## src/rtl/vga_sdm_modulator.sv

```systemverilog
// vga_sdm_modulator: 2-stage first-order sigma-delta modulator turning 8-bit VGA r/g/b into 1-bit streams.
// Optional LFSR input dither is built when VGA_SDM_DITHER_EN is defined.
module sdm_lane #(
  parameter int WIDTH = 8
) (
  input  logic             clk,
  input  logic             reset,
  input  logic             blank,
  input  logic             bypass,
  input  logic [WIDTH-1:0] lvl,
  input  logic             msb,
  output logic             sd
);
  logic [WIDTH-1:0] acc;
  logic [WIDTH:0]   sum;

  assign sum = {1'b0, acc} + {1'b0, lvl};

  // accumulator runs through bypass so the stream picks up seamlessly when bypass drops
  always_ff @(posedge clk) begin
    if (reset || blank) begin
      acc <= '0;
      sd  <= 1'b0;
    end else begin
      acc <= sum[WIDTH-1:0];
      sd  <= bypass ? msb : sum[WIDTH];
    end
  end
endmodule

module vga_sdm_modulator #(
  parameter int WIDTH = 8
) (
  input  logic             clk,
  input  logic             reset,
  input  logic             bypass,
  input  logic             hsync_in,
  input  logic             vsync_in,
  input  logic             hblank_in,
  input  logic             vblank_in,
  input  logic [WIDTH-1:0] r_in,
  input  logic [WIDTH-1:0] g_in,
  input  logic [WIDTH-1:0] b_in,
  output logic             sd_r,
  output logic             sd_g,
  output logic             sd_b,
  output logic             hsync,
  output logic             vsync,
  output logic             blank
);
  localparam int NUM_LANES = 3;

  logic [NUM_LANES-1:0][WIDTH-1:0] s1_lvl;
  logic [NUM_LANES-1:0][WIDTH-1:0] eff_lvl;
  logic [NUM_LANES-1:0]            sd;
  logic s1_bypass, s1_hsync, s1_vsync, s1_blank;

  // lane 0 = red, 1 = green, 2 = blue
  always_ff @(posedge clk) begin
    if (reset) begin
      s1_lvl    <= '0;
      s1_bypass <= 1'b0;
      s1_hsync  <= 1'b0;
      s1_vsync  <= 1'b0;
      s1_blank  <= 1'b1;
    end else begin
      s1_lvl    <= {b_in, g_in, r_in};
      s1_bypass <= bypass;
      s1_hsync  <= hsync_in;
      s1_vsync  <= vsync_in;
      s1_blank  <= hblank_in | vblank_in;
    end
  end

`ifdef VGA_SDM_DITHER_EN
  logic [7:0] lfsr;

  always_ff @(posedge clk) begin
    if (reset)          lfsr <= 8'hA5;
    else if (!s1_blank) lfsr <= {lfsr[6:0], lfsr[7] ^ lfsr[5] ^ lfsr[4] ^ lfsr[3]};
  end

  // dither saturates at full scale rather than wrapping a bright pixel to black
  for (genvar i = 0; i < NUM_LANES; i++) begin : g_dith
    logic [WIDTH:0] dsum;
    assign dsum       = {1'b0, s1_lvl[i]} + {{(WIDTH-1){1'b0}}, lfsr[1:0]};
    assign eff_lvl[i] = dsum[WIDTH] ? {WIDTH{1'b1}} : dsum[WIDTH-1:0];
  end
`else
  assign eff_lvl = s1_lvl;
`endif

  for (genvar i = 0; i < NUM_LANES; i++) begin : g_lane
    sdm_lane #(.WIDTH(WIDTH)) u_lane (
      .clk    (clk),
      .reset  (reset),
      .blank  (s1_blank),
      .bypass (s1_bypass),
      .lvl    (eff_lvl[i]),
      .msb    (s1_lvl[i][WIDTH-1]),
      .sd     (sd[i])
    );
  end

  always_ff @(posedge clk) begin
    if (reset) begin
      hsync <= 1'b0;
      vsync <= 1'b0;
      blank <= 1'b1;
    end else begin
      hsync <= s1_hsync;
      vsync <= s1_vsync;
      blank <= s1_blank;
    end
  end

  assign sd_r = sd[0];
  assign sd_g = sd[1];
  assign sd_b = sd[2];
endmodule

```

## config.mk

```make
export PLATFORM = asap7
export DESIGN_NAME = vga_sdm_modulator
export DESIGN_NICKNAME = d
export VERILOG_FILES = /design/src/rtl/vga_sdm_modulator.sv
export SDC_FILE = /design/constraint.sdc
export NUM_CORES = 1
export LEC_CHECK = 0
export ABC_AREA = 0
export BUFFER_PORTS_ARGS = -buffer_cell BUFx2_ASAP7_75t_R
export CAP_MARGIN = 20
export CELL_PAD_IN_SITES_DETAIL_PLACEMENT = 0
export CELL_PAD_IN_SITES_GLOBAL_PLACEMENT = 1
export CORE_MARGIN = 2
export CORE_UTILIZATION = 40
export CORNER = TC
export DETAILED_ROUTE_END_ITERATION = 8
export PLACE_DENSITY_LB_ADDON = 0.1
export SETUP_SLACK_MARGIN = 20.0
export SLEW_MARGIN = 30
export SYNTH_ARGS = -nofsm -noshare
export SYNTH_HDL_FRONTEND = slang
export SYNTH_SLANG_ARGS = --single-unit
export TNS_END_PERCENT = 10
```

## constraint.sdc

```tcl
# times in ps, capacitances in fF
create_clock -name clk -period 679 [get_ports clk]
set_input_delay 33.95 -clock clk [delete_from_list [all_inputs] [get_ports clk]]
set_output_delay 33.95 -clock clk [all_outputs]
set_load 10 [all_outputs]
```

==> run summary, run 1 <==
The number of diodes came out at 0. The weighted congestion at the end of routability-driven global placement is 0.516. The area share of the largest cell type after synthesis is 43.6%. The buffer type at the clock tree root is BUFx2_ASAP7_75t_R. The area enclosed by the die boundary came out at 192 sq um. Measured along the x axis, the die boundary spans 13.8 um.

The largest single stage delay on the critical path is 63 ps. The cell type with the highest occurrence count on the critical path is FAx1_ASAP7_75t_R. Global routing used 4.18% of the available tracks across all layers. Global routing finished with a remaining overflow of 0.

The clock latency at the later pin of the worst-skew pair is 63 ps. The maximum fanout along the worst path is 2. The count of distinct cell types in the synthesized netlist came out at 36. The synthesized area divided by synthesized cell count came out at 0.146 sq um.

Counting flops with an async set or reset pin after synthesis yields a share of 0%. The placeable core region came out at 92.4 sq um. In the synthesized netlist the dominant register cell turns out to be DFFHQNx1_ASAP7_75t_R. The initial detailed-routing violation count came out at 50. The number of global-route vias before repair came out at 2,397. The worst reg-to-reg setup slack came out at 369 ps. The synthesized net count came out at 302. The flow ran to the end, and the final reports show no timing, DRC or antenna violations. The post-synthesis cell count came out at 266. The final non-filler cell total came out at 442. Timing would allow up to 3220 MHz. For the finished layout, the period the worst path requires is 310 ps. The routed via count is 2,409. The number of placement rows is 35. Leaving out fill and tap cells, the most frequent cell in the layout is BUFx2_ASAP7_75t_R. The final worst slack came out at 369 ps.

The final period utilization came out at 45.7%. The final wirelength is 629 um. The maximum root-to-sink buffer count came out at 2. The power per standard cell area came out at 4450 mW/mm^2.

On the final layout, the worst clock skew is 6.22 ps. The critical path is of the register to register type. In this run the critical register-to-register path is launched from eff_lvl[0]$_SDFF_PP0_. The number of max-capacitance violations reported came out at 0. The setup slack after placement came out at 362 ps. The total power after layout is 0.219 mW. The port buffer count came out at 36. The worst path buffer plus inverter count came out at 1. The share of post-route cells with drive strength above 1 is 61.3%. The first detailed-routing pass ran for 3 iterations. The count of H-tree levels built during CTS came out at 3. STA classifies the critical path endpoint as a register. The synthesized netlist occupies a cell area of 38.8 sq um. The net count of the finished layout came out at 403. The final HPWL from detailed placement came out at 464 um.

The post-CTS setup buffer count came out at 0. Setup repair after global routing left no endpoint under its margin. For the worst flop-to-flop path, the logic depth is 9. The standby leakage power is 44.1 nW.

The first global-routing pass estimated 1.04 mm of wire. The first element of the critical path is eff_lvl[0]$_SDFF_PP0_. For this design, the CTS-stage hold fixing added 45 buffers. The count of nets left with antenna violations after detail routing came out at 0. The number of placed instances, taps included, is 368. The synthesized design contains 58 register bits. On the critical path, the stage with the largest delay is an instance of DFFHQNx1_ASAP7_75t_R. The hold violation count in the final report came out at 0. The number of endpoints failing setup at the final stage is 0. The critical path runs through a total of 9 cells. The number of warnings printed during yosys synthesis came out at 1. From bottom edge to top edge, the die measures 13.8 um. The count of pins over their slew limit came out at 0. Clock tree synthesis found a total of 58 sinks. TritonCTS built the clock tree. The signal arrival time at the worst endpoint came out at 357 ps.

The worst setup path is launched from a register. The post-CTS resize count is 0. The endpoint identified for the worst register-to-register timing path is g_lane[0].u_lane.acc[7]$_SDFF_PP0_. The final setup TNS is 0 ps. On the critical path the largest part of the delay comes from adder cells.

Of the synthesized area, sequential elements account for 43.6%. Of all cell types, the one taking the most synthesized area is DFFHQNx1_ASAP7_75t_R. The initial standard-cell utilization of the core is 42.0%. Leaving out fill and tap cells, the most frequent cells in the layout are BUFx2_ASAP7_75t_R (103), DFFHQNx1_ASAP7_75t_R (58), AND2x2_ASAP7_75t_R (45). Counting the buffers created by CTS gives 9. The headroom to the max-slew limit is 38.7%. The utilization after layout is 53.4%. The number of placed I/O pins is 37.

VDD sags by at most 0.00154 V. The pin slew with the least headroom to its limit came out at 196 ps. The critical path required time is 726 ps.

Ranked by total cell area, the synthesized netlist is headed by DFFHQNx1_ASAP7_75t_R (44%), AND2x2_ASAP7_75t_R (10%), XOR2x2_ASAP7_75t_R (6.2%). The detail-routed net length per standard cell came out at 1.42 um. The post-detailed-route via-to-cell ratio is 5.45. After clock tree synthesis, the clock-pin slew on the worst setup and hold paths is 35 ps. The pin count of the biggest net entering global routing is 32. The remaining routing DRC violations came out at 0.

The critical path ends at g_lane[0].u_lane.acc[7]$_SDFF_PP0_. Compared with the post-synthesis result, the final layout area differs by 27.3%. The worst hold path belongs to the class primary input to register. Walking the worst path, the cells encountered are NOR2x1, FAx1, INVx1, FAx1, MAJx2, OR2x2, OA211x2, OR3x1, AOI21x1.
## kinds of logic (layout without fill, tap and decap cells)
group / count (synthesis) / after routing / share of synthesized area (%)
adders and majority gates: 18 / 18 / 7.07
xor gates and xnor gates: 26 / 26 / 10.8
buffers and inverters: 30 / 136 / 3.76
and+or+nand+nor: 95 / 95 / 22.3
AOI/OAI and AO/OA: 39 / 39 / 12.5
DFF: 58 / 58 / 43.6
## final cells by class
cell class / instances / area [sq um]
flip-flops and latches: 58 / 16.9
fillers: 480 / 43.0
clock inverters: 3 / 0.277
multi-input cells: 178 / 20.4
clock buffers: 13 / 1.71
repair buffers: 94 / 6.85
well taps: 70 / 2.04
inverters: 26 / 1.17
## power by group
| group | switching, mW | leakage [nW] | internal (mW) |
|---|---|---|---|
| clock | 0.0403 | 2.58 | 0.0486 |
| combinational | 0.00907 | 28.6 | 0.0155 |
| sequential | 0.00332 | 13.0 | 0.103 |
## worst register-to-register path, stage delays in order (launching register included)
cell and delay, ps:
DFFHQNx1_ASAP7_75t_R 63, NOR2x1_ASAP7_75t_R 19, FAx1_ASAP7_75t_R 26, INVx1_ASAP7_75t_R 19, FAx1_ASAP7_75t_R 28, MAJx2_ASAP7_75t_R 35, OR2x2_ASAP7_75t_R 23, OA211x2_ASAP7_75t_R 38
OR3x1_ASAP7_75t_R 31, AOI21x1_ASAP7_75t_R 12
## routing by layer
| layer | wire length [um] | share of wire [%] | track usage (%) | up-vias |
|---|---|---|---|---|
| M1 | - | - | - | 1060 |
| M3 | 298 | 47 | 8.05 | 77 |
| M4 | 54 | 8.6 | 2.88 | 17 |
| M7 | 0 | 0 | 0 | - |
| M5 | 20 | 3.2 | 1.29 | 0 |
| M2 | 255 | 41 | 8.29 | 1255 |
| M6 | 0 | 0 | 0 | 0 |
## synth_stat cells (4+ instances only)
master / number
DFFHQNx1_ASAP7_75t_R: 58
AND2x2_ASAP7_75t_R: 45
INVx1_ASAP7_75t_R: 25
NOR2x1_ASAP7_75t_R: 15
XOR2x2_ASAP7_75t_R: 15
OA21x2_ASAP7_75t_R: 13
MAJx2_ASAP7_75t_R: 12
XNOR2x2_ASAP7_75t_R: 10
AND3x1_ASAP7_75t_R: 9
OR2x2_ASAP7_75t_R: 8
OAI21x1_ASAP7_75t_R: 6
OR3x1_ASAP7_75t_R: 6
AOI21x1_ASAP7_75t_R: 5
FAx1_ASAP7_75t_R: 5
OA211x2_ASAP7_75t_R: 5
BUFx2_ASAP7_75t_R: 4
NAND2x1_ASAP7_75t_R: 4
## how the worst min path moves through the flow
stage / from / to / cells after the start
6_report: reset / vsync$_SDFF_PP0_ / 4
5_1_grt: vblank_in / s1_blank$_SDFF_PP1_ / 3
4_1_cts: b_in[4] / eff_lvl[20]$_SDFF_PP0_ / 3
3_5_place_dp: s1_vsync$_SDFF_PP0_ / vsync$_SDFF_PP0_ / 1
3_3_place_gp: s1_vsync$_SDFF_PP0_ / vsync$_SDFF_PP0_ / 1
2_1_floorplan: reset / hsync$_SDFF_PP0_ / 1
## state kept, by name, indices dropped and copies added, names as in the netlist
| register | count |
|---|---|
| g_lane.u_lane.acc | 24 |
| blank | 1 |
| s1_bypass | 1 |
| g_lane.u_lane.sd | 3 |
| s1_blank | 1 |
| s1_hsync | 1 |
| eff_lvl | 24 |
| vsync | 1 |
| hsync | 1 |
| s1_vsync | 1 |
## metrics by stage
stage,hold WS [ps],instance area (sq um)
6_report,12.7,49.4
3_3_place_gp,50.4,43.1
3_5_place_dp,49.8,43.1
5_1_grt,6.09,49.4
4_1_cts,0.0876,48.4
2_1_floorplan,29.4,38.8
Note: power is estimated with default switching activity, not from simulation.
==> run 2: changes to the inputs <==
- ABC_AREA: 0 -> 1
- clock period: 679 -> 291 ps (I/O delays scaled with it)
==> run summary, run 2 <==
The flow ran to the end, and the final reports show no timing, DRC or antenna violations. The most frequently used flop master after synthesis is DFFHQNx1_ASAP7_75t_R. Cells with a size suffix above 1 make up 52.0% of the layout.

The worst stage delay on the critical path came out at 61 ps. The number of search-and-repair iterations in the first detailed-routing pass came out at 2. The worst hold path belongs to the class primary input to register. The final critical-path required period is 267 ps.

The largest vdd supply drop came out at 0.00328 V. The post-synthesis cell count is 323. The cell family contributing the most delay on the critical path is compound AO/OA/AOI/OAI gates. Yosys instantiated no cell more often than DFFHQNx1_ASAP7_75t_R. After detailed routing, the number of remaining DRC violations is 0. For this design the top-level I/O count stands at 37. The count of H-tree levels built during CTS is 3.

The hold violation count in the final report is 0. The core region is 103 sq um. The standby leakage power is 49.4 nW.

The TritonCTS buffer count is 9. The design draws 0.505 mW. Entering global routing, the biggest net connects 28 pins.

The largest total area in the synthesized netlist belongs to DFFHQNx1_ASAP7_75t_R. Setup repair after global routing could not meet its margin everywhere. The commonest cells after synthesis are DFFHQNx1_ASAP7_75t_R (58), INVx1_ASAP7_75t_R (40), AND2x2_ASAP7_75t_R (37). The number of synthesized register bits is 58. Traced cell by cell, the critical path runs through NOR2x1, FAx1, INVx2, BUFx3, OA21x2, INVx1, AOI21x1, AOI21x1, OAI21x1, NOR2x2. The maximum fanout along the worst path is 4. The clock-pin slew on the worst setup and hold paths came out at 29 ps.

The startpoint kind of the worst setup timing path is a register. The register area share after synthesis came out at 39.3%. The pin slew with the least headroom to its limit is 76.2 ps. The critical path in this run is classified as register to register. The count of distinct cell types in the synthesized netlist came out at 31.

The initial utilization of the core area, before any placement, comes to 41.7%. By instance count, the cell type seen most on the critical path is AOI21x1_ASAP7_75t_R. For this design the ratio of total power to cell area is 8980 mW/mm^2. The highest clock rate came out at 3750 MHz.

Global routing consumed, over all layers together, 4.26% of the routing resources. The port buffer count is 36. The summed area of non-filler cells in the final layout is 56.2 sq um. The detail-routed net length per standard cell came out at 1.27 um. The residual overflow from global routing is 0. The clock reaches the later pin of the worst-skew pair after 61 ps. Averaged over all synthesized cells, the footprint is 0.133 sq um. The post-synthesis instance area came out at 43.0 sq um. The headroom to the max-slew limit is 76.2%.

The number of global-route vias before repair is 2,753. The signed area change from the synthesized netlist to the final layout came out at 30.7%. The post-CTS resize count came out at 0.

The number of endpoints failing setup at the final stage is 0. The maximum root-to-sink buffer count is 2. The number of placement rows is 37. The global-route wire length before repair came out at 1.17 mm. The overall die height came out at 14.4 um. The final setup TNS came out at 0 ps. The final wirelength is 686 um.

The area share of the largest cell type after synthesis is 39.3%. The final period utilization came out at 91.7%. The worst path buffer plus inverter count came out at 3. The number of max-capacitance violations reported is 0. The count of nets left with antenna violations after detail routing came out at 0. The number of diodes came out at 0. The final HPWL from detailed placement is 498 um.

The top cell types in the final layout, fill and taps aside, are BUFx2_ASAP7_75t_R (137), DFFHQNx1_ASAP7_75t_R (58), INVx1_ASAP7_75t_R (40). By area the synthesized netlist is led by DFFHQNx1_ASAP7_75t_R (39%), AND2x2_ASAP7_75t_R (7.5%), AOI21x1_ASAP7_75t_R (7.3%). The signal arrival time at the worst endpoint is 316 ps. The number of warnings printed during yosys synthesis is 1.

TritonCTS built the clock tree. The die outline width is 14.4 um. The critical path required time came out at 340 ps. The root buffer cell chosen for the clock tree is BUFx2_ASAP7_75t_R. Synthesis produced a netlist with a net count of 359.

The tree built by TritonCTS fans out to 58 sinks. The library cell used most frequently in the layout, excluding fill and tap cells, is BUFx2_ASAP7_75t_R. The weighted congestion at the end of routability-driven global placement is 0.515. In the routed layout, each cell is associated on average with a via count of 5.20. The initial detailed-routing violation count is 33. The async set-or-reset flop fraction in the synthesized netlist came out at 0%. The worst clock skew is 5.30 ps. The largest individual stage delay along the critical path comes from the cell DFFHQNx1_ASAP7_75t_R.

The count of pins over their slew limit came to 0. The cell area reported after detailed placement is 47.6 sq um. The die covers 206 sq um. STA classifies the critical path endpoint as a register.

The net count of the finished layout is 499. The routed layout has 2,811 vias.
run 2: logic make-up (layout without fill, tap and decap cells):
logic type,after synthesis,count (layout),share of synthesized area [%]
and+or+nand+nor,122,122,28.8
xor gates and xnor gates,11,11,4.27
AOI/OAI and AO/OA,68,68,17.7
DFF,58,58,39.3
adders and majority gates,6,6,2.68
buffers and inverters,58,202,7.19
run 2: repair_timing:
item / 4_1_cts / 5_1_grt
hold buffers: 73 / 16
setup endpoints to repair: 1 / 2
setup buffers: 1 / 3
endpoints found under the hold margin: 30 / 16
cloned: 0 / 0
pin swaps: 0 / 4
run 2: per-layer routing:
metal	part of all wire [%]	vias to the layer above	routed length [um]	GRT usage [%]
M1	-	1261	-	-
M2	43	1465	292	8.92
M3	47	58	325	8.11
M4	4.7	27	32	1.79
M5	5.1	0	35	2.08
M6	0	0	0	0
M7	0	-	0	0
run 2: metrics by stage:
stage	cells	util [%]	setup slack [ps]	hold WS, ps
global route	541	54.5	11.4	6.56
CTS	522	53.2	21.1	0.0669
floorplan	323	-	17.9	10.0
finish	541	54.5	24.1	10.9
detailed placement	433	46.2	24.8	35.8
global placement	433	46.2	27.2	35.5
run 2: final cells by class:
type,count,area [sq um]
clock buffers,15,1.72
flip-flops and latches,58,16.9
inverters,55,2.68
well taps,74,2.16
repair buffers,132,9.72
fillers,556,46.8
multi-input cells,207,23.0
run 2: final timing paths:
check	from	to	slack, ps	depth (start not counted)
setup / recovery	g_lane[2].u_lane.acc[0]$_SDFF_PP0_	g_lane[2].u_lane.acc[6]$_SDFF_PP0_	24	10
hold / removal	vblank_in	s1_blank$_SDFF_PP1_	11	4
setup reg to reg	g_lane[2].u_lane.acc[0]$_SDFF_PP0_	g_lane[2].u_lane.acc[6]$_SDFF_PP0_	24	10
hold reg to reg	s1_vsync$_SDFF_PP0_	vsync$_SDFF_PP0_	47	1
run 2: tightest hold or removal path: cells and delay by family:
kind / cells / cell delay, ps
buffers and inverters: 3 / 45
and+or+nand+nor: 1 / 13
run 2: power by group:
| part | internal [mW] | leakage, nW | switching, mW |
|---|---|---|---|
| sequential | 0.240 | 13.0 | 0.00727 |
| combinational | 0.0391 | 34.3 | 0.0313 |
| clock | 0.103 | 2.15 | 0.0838 |
| total | 0.382 | 49.4 | 0.122 |
==> run 3: changes to the inputs <==
- clock period: 291 -> 230 ps (I/O delays scaled with it)
==> run summary, run 3 (same netlist as run 2, synthesis figures left out) <==
The run finished, with violations left. The final reports fail on setup timing. Counting cells, the worst reg-to-reg path comes to 9.

The clock latency at the later pin of the worst-skew pair came out at 64 ps. For this design, the sink count on the clock tree is 58. The worst reg-to-reg setup slack is -31 ps. The sequential share of power is 53.2%. The final HPWL from detailed placement came out at 515 um. Summed over all layers, the routed wires come to 696 um. The detail-routed net length per standard cell is 1.26 um. The switching fraction of total power came out at 27.7%. The die outline width is 14.4 um. The number of max-capacitance violations reported came out at 0. After detailed routing, the number of vias per cell comes to 5.20.

The count of H-tree levels built during CTS is 3. The number of placement rows is 37. The final non-filler cell total came out at 552. Setup violations remaining at the end of the flow were counted as 11. The cell area reported after detailed placement came out at 48.8 sq um.

The initial detailed-routing violation count came out at 39. In this run the critical register-to-register path is launched from eff_lvl[16]$_SDFF_PP0_. The internal cell power came out at 0.424 mW. The power spent charging and discharging nets is 0.162 mW. Leaving out fill and tap cells, the most frequent cell in the layout is BUFx2_ASAP7_75t_R. The top cell types in the final layout, fill and taps aside, are BUFx2_ASAP7_75t_R (135), DFFHQNx1_ASAP7_75t_R (56), INVx1_ASAP7_75t_R (39). The kind of end point of the critical path is a register.

The buffer type at the clock tree root is BUFx2_ASAP7_75t_R. The pin slew with the least headroom to its limit is 67.1 ps. The critical path goes through NOR2x1, FAx1, INVx2, FAx1, MAJx2, OAI21x1, NAND2x1, NAND3x1, AOI21x1. Counting the buffers created by CTS gives 9. The worst reg2reg path endpoint is g_lane[2].u_lane.acc[7]$_SDFF_PP0_. The global-route wire length before repair came out at 1.22 mm.

Of the total power, the clock network draws 31.1%. At the end of routability-driven placement, the weighted congestion stood at 0.514. The share of post-route cells with drive strength above 1 came out at 53.8%.

The kind of cell adding the most delay to the critical path is adder cells. The placeable core region came out at 103 sq um. The signed area change from the synthesized netlist to the final layout came out at 31.8%. Of all nets on the critical path, the largest fanout is 3. The number of search-and-repair iterations in the first detailed-routing pass is 4. The highest clock rate came out at 3830 MHz.

The initial utilization of the core area, before any placement, comes to 41.7%. The number of global-route vias before repair came out at 2,937. The repair_antennas step left the layout with diodes totalling 0. The floorplan step set the die height to 14.4 um. Global routing used 4.52% of the available tracks. The start point of the worst min-delay path is vblank_in. The count of pins over their slew limit was 0. The count of fill cells added during filler insertion came out at 587. Subtracting the final worst setup slack from the clock period gives 261 ps.

The setup slack after placement is -30.1 ps. The portion of total power attributed to combinational logic is 15.7%. The final period utilization is 114%.

The startpoint kind of the worst setup timing path is a register. Input and output buffers added on the ports amount to 36. The net count of the finished layout is 509. The residual overflow from global routing is 0. The setup path with the least slack is of type register to register. In this design, the critical path's most frequently occurring cell is FAx1_ASAP7_75t_R. The largest vdd supply drop is 0.00376 V. The pin count of the biggest net entering global routing is 28. TritonCTS built the clock tree. The total power after layout is 0.587 mW. The class of the most critical hold timing path is primary input to register. The hold violation count in the final report is 0. Setup repair after global routing could not meet its margin everywhere. The worst hold path depth came out at 4. The worst clock skew is 5.40 ps.

The summed area of non-filler cells in the final layout came out at 56.7 sq um. Post-CTS timing repair inserted 0 buffers for setup. The critical path required time is 278 ps. The area enclosed by the die boundary came out at 206 sq um. Once placement completed, the tool counted placed cells totaling 446. The worst path buffer plus inverter count came out at 1.

The signal arrival time at the worst endpoint is 310 ps. The count of nets left with antenna violations after detail routing is 0. For hold timing, the worst endpoint is s1_blank$_SDFF_PP1_. The maximum root-to-sink buffer count is 2. The power per standard cell area came out at 10,300 mW/mm^2. The headroom to the max-slew limit is 79.0%. Cells fill 55.0% of the core in the end.

The clock-pin slew on the worst setup and hold paths came out at 30 ps. In this run the static leakage power is 50.6 nW. The remaining routing DRC violations is 0.

The routed layout has 2,868 vias. Setup slack on the critical path of the routed design comes to -31.4 ps. The worst-path cell with the longest stage delay is DFFHQNx1_ASAP7_75t_R. The worst stage delay on the critical path came out at 61 ps. The number of placed I/O pins is 37.
-- run 3: worst max path at each step --
stage,from,endpoint,cells past startpoint
finish,eff_lvl[16]$_SDFF_PP0_,g_lane[2].u_lane.acc[7]$_SDFF_PP0_,9
global placement,eff_lvl[16]$_SDFF_PP0_,g_lane[2].u_lane.acc[7]$_SDFF_PP0_,9
global route,eff_lvl[16]$_SDFF_PP0_,g_lane[2].u_lane.acc[7]$_SDFF_PP0_,9
floorplan,eff_lvl[16]$_SDFF_PP0_,g_lane[2].u_lane.acc[7]$_SDFF_PP0_,9
CTS,eff_lvl[16]$_SDFF_PP0_,g_lane[2].u_lane.acc[7]$_SDFF_PP0_,9
detailed placement,eff_lvl[16]$_SDFF_PP0_,g_lane[2].u_lane.acc[7]$_SDFF_PP0_,9
-- run 3: power groups by stage --
stage / registers, mW / logic, mW / clock network [mW]
after floorplan: 0.324 / 0.0518 / 0
after global placement: 0.325 / 0.0671 / 0
after detailed placement: 0.325 / 0.0675 / 0
after CTS: 0.312 / 0.0921 / 0.189
after global routing: 0.313 / 0.0969 / 0.200
final: 0.312 / 0.0920 / 0.183
-- run 3: metal layers --
metal	vias to the layer above	part of all wire (%)	routed length, um	GRT usage [%]
M1	1282	-	-	-
M7	-	0	0	0
M3	66	46	322	8.53
M6	0	0	0	0
M2	1487	41	282	8.80
M5	0	5.6	39	2.20
M4	33	7.3	51	2.77
-- run 3: repair_timing --
item,in CTS,in global routing
endpoints found under the hold margin,30,1
gates resized for setup,2,1
endpoints found under the setup margin,17,20
pin swaps,6,4
hold buffers,89,1
-- run 3: layout make-up --
cell class / instances / area [sq um] / area share, %
clock inverter: 4 / 0.292 / 0.514
inverter: 55 / 2.70 / 4.76
clock buffer: 12 / 1.01 / 1.77
tap: 74 / 2.16 / 3.81
sequential: 58 / 16.9 / 29.9
timing repair buffer: 142 / 10.6 / 18.7
multi-input combinational: 207 / 23.0 / 40.6
-- run 3: per-stage QoR --
| step | setup TNS [ps] | hold slack (ps) |
|---|---|---|
| after floorplan | -127 | 7.00 |
| after global placement | -175 | 32.1 |
| after detailed placement | -194 | 32.8 |
| after CTS | -214 | 1.06 |
| after global routing | -344 | 0.198 |
| final | -201 | 7.45 |
-- run 3: worst min-delay path: stages --
cell,delay [ps]
BUFx2_ASAP7_75t_R,14
BUFx2_ASAP7_75t_R,16
OR3x1_ASAP7_75t_R,13
BUFx2_ASAP7_75t_R,16
